### src/rtl/mux_rr_arbiter.sv
// mux_rr_arbiter: round-robin arbiter sequencing a shared 4:1 data mux with registered output.
// Optional grant length limit enabled by defining ARB_HOLD_LIMIT_EN.
`default_nettype none

module mux_rr_arbiter #(
  parameter int WIDTH    = 4,
  parameter int MAX_HOLD = 8
) (
  input  logic             clk,
  input  logic             rstb,
  input  logic [3:0]       req,
  input  logic [WIDTH-1:0] data3,
  input  logic [WIDTH-1:0] data2,
  input  logic [WIDTH-1:0] data1,
  input  logic [WIDTH-1:0] data0,
  output logic [3:0]       gnt,
  output logic [1:0]       sel,
  output logic [WIDTH-1:0] out,
  output logic             out_valid
);

  typedef enum logic {
    IDLE  = 1'b0,
    GRANT = 1'b1
  } state_t;

  state_t           state;
  logic [1:0]       ptr;
  logic [1:0]       cur_idx;
  logic [WIDTH-1:0] cur_data;
  logic [3:0]       others;
  logic [2:0]       pick_idle;
  logic [2:0]       pick_hand;
  logic             released;

  // Returns {found, index} of the first set bit of mask searching from p upward, mod 4.
  function automatic logic [2:0] rr_pick(input logic [3:0] mask, input logic [1:0] p);
    logic [2:0] r;
    logic [1:0] idx;
    r = 3'b000;
    for (int k = 3; k >= 0; k--) begin
      idx = p + 2'(k);
      if (mask[idx]) r = {1'b1, idx};
    end
    return r;
  endfunction

  // sel encodes 3 - index, so the granted index is its bitwise inverse.
  assign cur_idx   = ~sel;
  assign others    = req & ~gnt;
  assign pick_idle = rr_pick(req, ptr);
  assign pick_hand = rr_pick(others, ptr);

`ifdef ARB_HOLD_LIMIT_EN
  logic [7:0] hold_cnt;
  logic       hold_expired;
  assign hold_expired = (hold_cnt == 8'(MAX_HOLD - 1));
  assign released     = !req[cur_idx] || hold_expired;
`else
  assign released     = !req[cur_idx];
`endif

  always_comb begin
    cur_data = data0;
    case (cur_idx)
      2'd0: cur_data = data0;
      2'd1: cur_data = data1;
      2'd2: cur_data = data2;
      2'd3: cur_data = data3;
      default: cur_data = data0;
    endcase
  end

  always_ff @(posedge clk or negedge rstb) begin
    if (!rstb) begin
      state     <= IDLE;
      gnt       <= 4'b0000;
      sel       <= 2'b00;
      ptr       <= 2'd0;
      out       <= '0;
      out_valid <= 1'b0;
`ifdef ARB_HOLD_LIMIT_EN
      hold_cnt  <= 8'd0;
`endif
    end else begin
      out_valid <= (state == GRANT);
      if (state == GRANT) out <= cur_data;

      case (state)
        IDLE: begin
          if (pick_idle[2]) begin
            state <= GRANT;
            gnt   <= 4'b0001 << pick_idle[1:0];
            sel   <= ~pick_idle[1:0];
            ptr   <= pick_idle[1:0] + 2'd1;
`ifdef ARB_HOLD_LIMIT_EN
            hold_cnt <= 8'd0;
`endif
          end
        end
        GRANT: begin
`ifdef ARB_HOLD_LIMIT_EN
          hold_cnt <= hold_cnt + 8'd1;
`endif
          // The outgoing requester is excluded from `others`, so a revoked grant cannot re-win here.
          if (released) begin
            if (pick_hand[2]) begin
              gnt <= 4'b0001 << pick_hand[1:0];
              sel <= ~pick_hand[1:0];
              ptr <= pick_hand[1:0] + 2'd1;
`ifdef ARB_HOLD_LIMIT_EN
              hold_cnt <= 8'd0;
`endif
            end else begin
              state <= IDLE;
              gnt   <= 4'b0000;
            end
          end
        end
        default: state <= IDLE;
      endcase
    end
  end

endmodule

`default_nettype wire

### config.mk
export PLATFORM = ihp-sg13g2
export DESIGN_NAME = mux_rr_arbiter
export DESIGN_NICKNAME = d
export VERILOG_FILES = /design/src/rtl/mux_rr_arbiter.sv
export SDC_FILE = /design/constraint.sdc
export NUM_CORES = 1
export LEC_CHECK = 0
export ABC_AREA = 1
export BUFFER_PORTS_ARGS = -buffer_cell sg13g2_buf_2
export CORE_MARGIN = 24
export CORE_UTILIZATION = 45
export CTS_BUF_LIST = sg13g2_buf_8
export CTS_CLUSTER_DIAMETER = 200
export DETAILED_ROUTE_END_ITERATION = 6
export PLACE_DENSITY = 0.71
export SLEW_MARGIN = 15
export SYNTH_ARGS = -nofsm -noshare
export SYNTH_HDL_FRONTEND = slang
export SYNTH_SLANG_ARGS = --single-unit
export TNS_END_PERCENT = 50
### constraint.sdc
create_clock -name clk -period 1.2 [get_ports clk]
set_input_delay 0.12 -clock clk [delete_from_list [all_inputs] [get_ports clk]]
set_output_delay 0.12 -clock clk [all_outputs]
set_load 0.005 [all_outputs]
==> reports/summary.txt, run 1 <==
Status = finished with violations
Failing checks = setup timing
Clock Sinks = 13
CTS Buffer Depth = 2
DR vias = 1400
Share of the synthesized area in the top cell type = 29.20%
Tcrit/Tclk final = 112.1%
Reg2Reg Launch Point = ptr[0]
Startpoint Class = flop
Synth unique cells = 27
CTS HTree Levels = 1
Drt first pass iters = 4
Most frequent cells in the layout = nand2_1 (40), buf_1 (39), buf_2 (37)
I/O Buffers = 32
Tap Cells = 0
RSZ-0062 raised after global routing = true
Setup crit end kind = flop
CTS Hold Bufs = 0
Antenna cells = 0
Worst Setup Slack, final = -0.1457 ns
Fmax = 743.1 MHz
Clock Latency Late Sink = 0.13 ns
Final Cell Area = 0.002890 mm²
RR Endpoint = ptr[1]
Slew margin rel. = 90.62%
Rows = 17
GPL Wtd Cong = 0.4650
CP Capture Point = ptr[1]
GRT busiest layer = Metal2
Crit path from = ptr[0]
Layout Skew = 0.001936 ns
Non-Filler Instances = 259
Worst path most repeated cell = nand2_2
CTS clk-pin slew, worst paths = 0.03 ns
Fillers = 243
Core area = 0.004473 mm²
Pin count of the biggest net entering global routing = 9
Place WS = -0.1774 ns
Metal4 GRT Util = 0%
#FFs+latches synth = 13
Ys Warns = 1
WP buf/inv = 4
Area leader, netlist = dfrbpq_1
Synth area leaders = dfrbpq_1 (29%), nand2_1 (19%), nand3_1 (9.2%), nor2_1 (5.3%), inv_1 (4.7%)
Final min period = 1.346 ns
CP peak stage delay = 0.21 ns
Critical path depth = 17
Detail-routed net length per standard cell = 20.62 µm
Reg2Reg Depth = 17
Nets = 282
Req. time, crit path = 1.21 ns
Dpl hpwl = 4421 µm
Vias in the first global route = 1400
Ports = 33
Final WL = 5341 µm
Mapped Nets = 205
Data arrival, critical path = 1.36 ns
Crit path max-delay family = simple AND/OR/NAND/NOR gates
Max capacitance violation total = 0
Crit-path slowest cell = dfrbpq_2
Post-route ant nets = 0
Post-synthesis sequential area ratio = 29.20%
Crit Path Class = flop to flop
TritonCTS clock tree = built
Most common cell after layout, fill and taps aside = nand2_1
DRC = 0
Metal3 Use GR = 7.869%
Placed Cells incl. Taps = 250
Final slew viol count = 0
Die H = 117.6 µm
GRT Resource Usage Total = 5.178%
FF-to-FF setup slack = -0.15 ns
Die width = 117.6 µm
Final setup vio count = 8
Syn Area/Cell = 11.92 µm²
Synthesized area = 0.002181 mm²
Root Driver = buf_8
Endpoints failing hold = 0
Grt ovf = 0
First-pass GRT wire length = 8244 µm
Cells after Synth = 183
Initial Utilization = 48.76%
Initial antenna violation count = 0
Placed inst area = 0.002654 mm²
Die area = 0.01383 mm²
Worst min-delay path class = input port to async pin
Worst-Margin Slew = 0.2352 ns
Vias per cell = 5.405
Maximum fanout along the worst path = 7
Max-fanout violation count = 0
P&R area growth vs syn = 32.53%
Metal2 Use GR = 13.50%
Share of layout cells above drive strength 1 = 33.98%
Total CTS buffers = 3
Fin util = 64.62%
Initial DRC count = 78
Cell Chain, Critical Path = buf_8 -> inv_8 -> nand2b_1 -> o21ai_1 -> buf_2 -> nor2_2 -> nor2_2 -> nand2_2 -> nand2_2 -> nand2_2 -> a21oi_2 -> inv_2 -> nand2_2 -> nand2_2 -> nand2_2 -> nand2_2 -> nand2_1
-- cell type report --
class | count | area (µm²) | area share, %
Timing Repair Buffer | 79 | 689.5 | 23.85
Clock inverter | 1 | 5.443 | 0.1883
Sequential cell | 13 | 638.7 | 22.10
Multi-Input combinational cell | 140 | 1337 | 46.26
Inverter | 23 | 148.8 | 5.148
Clock buffer | 3 | 70.76 | 2.448
-- per-layer routing --
metal	wire (µm)	vias to the layer above
Metal1	-	746
Metal2	3173	617
Metal3	1993	37
Metal4	174	0
Metal5	0	-
-- cell usage after synthesis (all sizes together) --
cell type and count:
nor2b 1, a21oi 11, and2 1, nor3 2, inv 23, o21ai 5, nand2 61, nor4 1
xnor2 1, dfrbpq 13, mux2 4, a22oi 1, nand2b 4, nand4 5, buf 7, nand3 22
nor2 21
-- kinds of logic (layout without fill, tap and decap cells) --
| family | count (synthesis) | after routing | share of synthesized area [%] |
|---|---|---|---|
| multiplexers | 4 | 4 | 3.328 |
| AO/OA/AOI/OAI | 17 | 17 | 8.401 |
| XOR/XNOR | 1 | 1 | 0.6656 |
| AND/OR/NAND/NOR | 118 | 118 | 45.01 |
| buffers and inverters | 30 | 106 | 13.39 |
| flip-flops | 13 | 13 | 29.20 |
-- state kept, by name, summed over array words and instances (netlist names) --
signal	flops
state	1
out_valid	1
gnt	4
out	4
sel	1
ptr	2
-- per-stage QoR --
step	hold WS (ns)	TNS, ns
floorplan	0.2170	-0.06300
global placement	0.2910	-0.6763
detailed placement	0.2959	-0.9731
global route	0.2157	-1.711
CTS	0.2107	-0.3561
finish	0.2149	-0.7428
-- worst register-to-register path, delay by kind of cell (launching register included) --
family | cells | stage delay (ns)
AND/OR/NAND/NOR | 11 | 0.58
buffers and inverters | 4 | 0.29
flip-flops | 1 | 0.21
AO/OA/AOI/OAI | 2 | 0.15
-- worst min path at each step --
stage	endpoint	slack (ns)	cells after the start
3_3_place_gp	out_valid	0.29	0
4_1_cts	out[0]	0.21	1
2_1_floorplan	gnt[0]	0.22	0
6_report	out[0]	0.21	1
5_1_grt	out[2]	0.22	1
3_5_place_dp	out_valid	0.30	0
-- timing repair --
action                     4_1_cts  5_1_grt
pin swaps                        3       10
resized for setup               16       15
cloned                           0        0
hold endpoints to repair         0        0
setup endpoints to repair        8       12
setup buffers                    2        5
Power of run 1 is not shown: default switching activity piles up to over one toggle a cycle in this logic, so the estimate is an artifact.
==> run 2, diff against run 1 <==
PLACE_DENSITY = 0.68   (was 0.71)
clock period = 1.7 ns   (was 1.2 ns; I/O delays follow)
==> run 2 against run 1 <==
Net effect:
- the flow now finishes without violations
- non-clock buffer count down 39
- design area is 15% lower
- clock skew fell by 0.0012 ns
- highest routed layer unchanged
- global-route usage decreased by 0.29 points
- die area unchanged
==> reports/summary.txt, run 2 (synthesis results as in run 1) <==
Status = finished clean
Final min period = 1.498 ns
Initial antenna violation count = 0
CTS Buffer Depth = 2
Most frequent cells in the layout = nand2_1 (57), buf_2 (33), nand3_1 (22)
Antenna cells = 0
Die H = 117.6 µm
CTS HTree Levels = 1
Clock Sinks = 13
Max capacitance violation total = 0
Slew margin rel. = 91.02%
Req. time, crit path = 1.71 ns
Final slew viol count = 0
Max-fanout violation count = 0
Biggest regs = gnt x4, out x4, ptr x2
Maximum fanout along the worst path = 7
Drt first pass iters = 4
Fmax = 667.3 MHz
First-pass GRT wire length = 7682 µm
Rows = 17
Pin count of the biggest net entering global routing = 9
Placed inst area = 0.002386 mm²
Place WS = 0.1565 ns
Tcrit/Tclk final = 88.15%
Core area = 0.004473 mm²
Metal2 wire length = 2851 µm
Post-route ant nets = 0
Placed Cells incl. Taps = 216
Dpl hpwl = 4109 µm
Most common cell after layout, fill and taps aside = nand2_1
GPL Wtd Cong = 0.4709
Total CTS buffers = 3
Metal3 routed WL = 1936 µm
Root Driver = buf_8
Final setup vio count = 0
CTS Hold Bufs = 0
Die area = 0.01383 mm²
RSZ-0062 raised after global routing = false
Crit Path Class = flop to flop
Final WL = 4858 µm
Detail-routed net length per standard cell = 22.08 µm
Wire length on Metal4 = 70 µm
Final Cell Area = 0.002468 mm²
Initial Utilization = 48.76%
CTS clk-pin slew, worst paths = 0.03 ns
Setup crit end kind = flop
Clock Latency Late Sink = 0.13 ns
Ports = 33
Data arrival, critical path = 1.51 ns
Startpoint Class = flop
DRC = 0
Vias in the first global route = 1284
Endpoints failing hold = 0
Vias per cell = 5.491
Post-CTS sizing = 0
Grt ovf = 0
TNS Setup = 0 ns
Tap Cells = 0
I/O Buffers = 32
TritonCTS clock tree = built
Worst min-delay path class = input port to async pin
DR vias = 1208
Worst-Margin Slew = 0.2252 ns
Non-Filler Instances = 220
Max Used Layer = Metal4
Worst Setup Slack, final = 0.2015 ns
GRT Resource Usage Total = 4.884%
Nets = 243
Initial DRC count = 53
Layout Skew = 0.0007132 ns
Share of layout cells above drive strength 1 = 26.36%
P&R area growth vs syn = 13.14%
Post-CTS setup buffers = 0
Die width = 117.6 µm
[run 2: changes by cell type in the layout (fill, tap and decap cells not counted), moves of 4 or more]
cell	previous run	this run
buf_1	39	7
nand2_1	40	57
nor2_2	10	6
nor2_1	11	15
nand2_2	21	4
buf_2	37	33
[run 2: final cells by class]
| class | instances | area, µm² |
|---|---|---|
| repair buffers | 40 | 350.2 |
| fillers | 284 | 2005 |
| flip-flops and latches | 13 | 638.7 |
| inverters | 23 | 147.0 |
| clock buffers | 3 | 70.76 |
| multi-input cells | 140 | 1256 |
| clock inverters | 1 | 5.443 |
[run 2: final timing paths]
path,from,end,slack [ns],depth (start not counted)
worst max-delay path,ptr[0],ptr[1],0.20,15
worst min-delay path,rstb,out[0],0.26,1
worst max register to register,ptr[0],ptr[1],0.20,15
worst min register to register,out[0],out[0],0.32,1
max in group asynchronous,rstb,out_valid,1.15,2
min in group clk,out[0],out[0],0.32,1
[run 2: stage by stage]
stage | hold slack (ns) | utilization [%]
2_1_floorplan | 0.2499 | -
3_3_place_gp | 0.3097 | 53.35
3_5_place_dp | 0.3133 | 53.35
4_1_cts | 0.2558 | 55.05
5_1_grt | 0.2625 | 55.17
6_report | 0.2574 | 55.17
[run 2: routing by layer]
metal | GRT usage, % | up-vias
Metal1 | - | 667
Metal2 | 12.69 | 525
Metal3 | 7.456 | 16
Metal4 | 0 | 0
Metal5 | 0 | -
[run 2: worst max-delay path: stages, from the launching register on]
cell and delay, ns:
dfrbpq_2 0.25, buf_1 0.17, nand3_1 0.13, nor2b_1 0.10
nor2_1 0.10, nor2_2 0.06, nand2b_1 0.04, nand2_1 0.05
nand2_1 0.05, nand2_1 0.10, nand2_1 0.09, nand2_2 0.07
nand2_2 0.05, nand2_1 0.05, nand2_1 0.04, nand2_1 0.04
Power of run 2 is left out for the same reason.
==> run 3, diff against run 2 <==
ABC_AREA = 0   (was 1)
CORE_AREA = 24 24 87 90   (was not set)
CORE_MARGIN = not set   (was 24)
CORE_UTILIZATION = not set   (was 45)
DIE_AREA = 0 0 111 114   (was not set)
==> run 3 against run 2 <==
Net effect:
- fmax grew 19%
- sequential cell count is the same
- sequential share of layout area is 6.9 points higher
- critical path depth is 8 lower
- routed wire length decreased by 28%
- count of clock-buffer cells in the layout did not move
- design area shrank 21%
- critical endpoint unchanged
- utilization shrank 4.1 points
- cell count shrank 43%
- via count down 37%
- area after synthesis is 24% lower
- critical path type unchanged
- global-route usage decreased by 0.97 points
==> reports/summary.txt, run 3 <==
Tap Cells = 0
Share of layout cells above drive strength 1 = 30.95%
Worst-Margin Slew = 0.2547 ns
Synth Flop Type = dfrbpq_1
Endpoints failing hold = 0
Synth unique cells = 26
Biggest regs = gnt x4, out x4, ptr x2
Clock Sinks = 13
Clock Latency Late Sink = 0.13 ns
Dpl hpwl = 3002 µm
Crit path from = ptr[1]
RSZ-0062 raised after global routing = false
Power per cell area = 798.1 mW/mm²
Die width = 111 µm
Maximum fanout along the worst path = 6
CTS clk-pin slew, worst paths = 0.03 ns
Drt first pass iters = 4
Final min period = 1.255 ns
Placed Cells incl. Taps = 122
Cells after Synth = 92
CTS Hold Bufs = 0
Top-count cell post-synth = dfrbpq_1
TritonCTS clock tree = built
Tot Pwr = 1.550 mW
Status = finished clean
Crit path max-delay family = multiplexers
Most common cell after layout, fill and taps aside = buf_2
Initial antenna violation count = 0
Post-CTS sizing = 0
Die area = 0.01265 mm²
Rows = 16
DR vias = 766
Mapped Nets = 114
Synthesized area = 0.001653 mm²
Pin count of the biggest net entering global routing = 9
CP peak stage delay = 0.23 ns
CTS Buffer Depth = 2
GPL Wtd Cong = 0.5442
Vias per cell = 6.079
Nets = 149
Non-Filler Instances = 126
#FFs+latches synth = 13
Crit Path Class = flop to flop
Final slew viol count = 0
Setup crit end kind = flop
Total CTS buffers = 3
Antenna cells = 0
Post-synthesis sequential area ratio = 38.53%
TNS Setup = 0 ns
Synth top cells by count = dfrbpq_1 (13), mux2_1 (8), o21ai_1 (8)
Grt ovf = 0
Peak supply drop = 0.004066 V
Share of the synthesized area in the top cell type = 38.53%
Post-route ant nets = 0
Max capacitance violation total = 0
Root Driver = buf_8
Syn Area/Cell = 17.97 µm²
Fmax = 796.5 MHz
WP buf/inv = 1
DRC = 0
First-pass GRT wire length = 5457 µm
Ports = 33
Layout Skew = 0.0003099 ns
P&R area growth vs syn = 17.45%
Worst path most repeated cell = mux2_1
Ys Warns = 1
Reg2Reg Launch Point = ptr[1]
Crit-path slowest cell = dfrbpq_1
Worst min-delay path class = input port to async pin
Leakage = 127.3 nW
I/O Buffers = 32
Tcrit/Tclk final = 73.85%
Slew margin rel. = 89.84%
Most frequent cells in the layout = buf_2 (32), dfrbpq_1 (13), inv_1 (8), o21ai_1 (8), mux2_1 (8)
Cell Chain, Critical Path = buf_1 -> mux2_1 -> a22oi_1 -> o21ai_1 -> mux2_2 -> xor2_1 -> mux2_1
Core area = 0.003803 mm²
Final setup vio count = 0
Req. time, crit path = 1.71 ns
Initial Utilization = 43.46%
Final WL = 3503 µm
Data arrival, critical path = 1.27 ns
Max-fanout violation count = 0
Initial DRC count = 56
Synth area leaders = dfrbpq_1 (39%), mux4_1 (12%), mux2_1 (8.8%), o21ai_1 (4.4%), nand2b_1 (3.8%)
Detail-routed net length per standard cell = 27.80 µm
GRT Resource Usage Total = 3.919%
CTS HTree Levels = 1
Post-CTS setup buffers = 0
Area leader, netlist = dfrbpq_1
Startpoint Class = flop
Vias in the first global route = 794
Die H = 114 µm
-- run 3: cells by family after synthesis --
group	share of synthesized area, %
mux	23.93
simple gates	15.48
buf+inv	8.782
compound gates	12.40
flops	38.53
xor+xnor	0.8782
-- run 3: worst register-to-register path: cells and delay by family, from the launching register on --
family | cells | stage delay, ns
muxes | 3 | 0.47
DFF | 1 | 0.23
AOI/OAI and AO/OA | 2 | 0.19
buffers and inverters | 1 | 0.15
xor gates and xnor gates | 1 | 0.11
-- run 3: worst paths after layout --
| kind | endpoint | slack (ns) | cells past startpoint |
|---|---|---|---|
| min in group clk | gnt[3] | 0.31 | 2 |
| max in group asynchronous | sel[1] | 1.17 | 2 |
| max reg2reg | ptr[1] | 0.44 | 7 |
| max | ptr[1] | 0.44 | 7 |
| min | out[0] | 0.30 | 1 |
| min reg2reg | gnt[3] | 0.31 | 2 |
-- run 3: per-layer routing --
| metal | GRT usage (%) | wire length (µm) | share of wire (%) |
|---|---|---|---|
| Metal2 | 10.95 | 2009 | 57 |
| Metal3 | 5.485 | 1453 | 41 |
| Metal4 | 0 | 39 | 1.1 |
| Metal5 | 0 | 0 | 0 |
-- run 3: power by group --
| group | switching [mW] | internal (mW) | total, mW |
|---|---|---|---|
| Combinational | 0.255 | 0.402 | 0.658 |
| Sequential | 0.0952 | 0.595 | 0.690 |
| Clock | 0.0701 | 0.132 | 0.202 |
| Total | 0.420 | 1.13 | 1.55 |
-- run 3: stage by stage --
stage,util (%),hold WS (ns),area [µm²],setup WS (ns)
final,51.05,0.2999,1941,0.4445
after global routing,51.05,0.3029,1941,0.3729
after CTS,51.05,0.2959,1941,0.4414
after detailed placement,49.05,0.2985,1865,0.4483
after global placement,49.05,0.2915,1865,0.4826
after floorplan,-,0.1955,1653,0.6112
-- run 3: final cells by class --
type,count,area (µm²)
Fill cell,224,1862
Inverter,7,38.10
Timing Repair Buffer,36,319.3
Multi-Input combinational cell,66,870.9
Sequential cell,13,636.9
Clock inverter,1,5.443
Clock buffer,3,70.76
(Power assumes the default switching activity.)
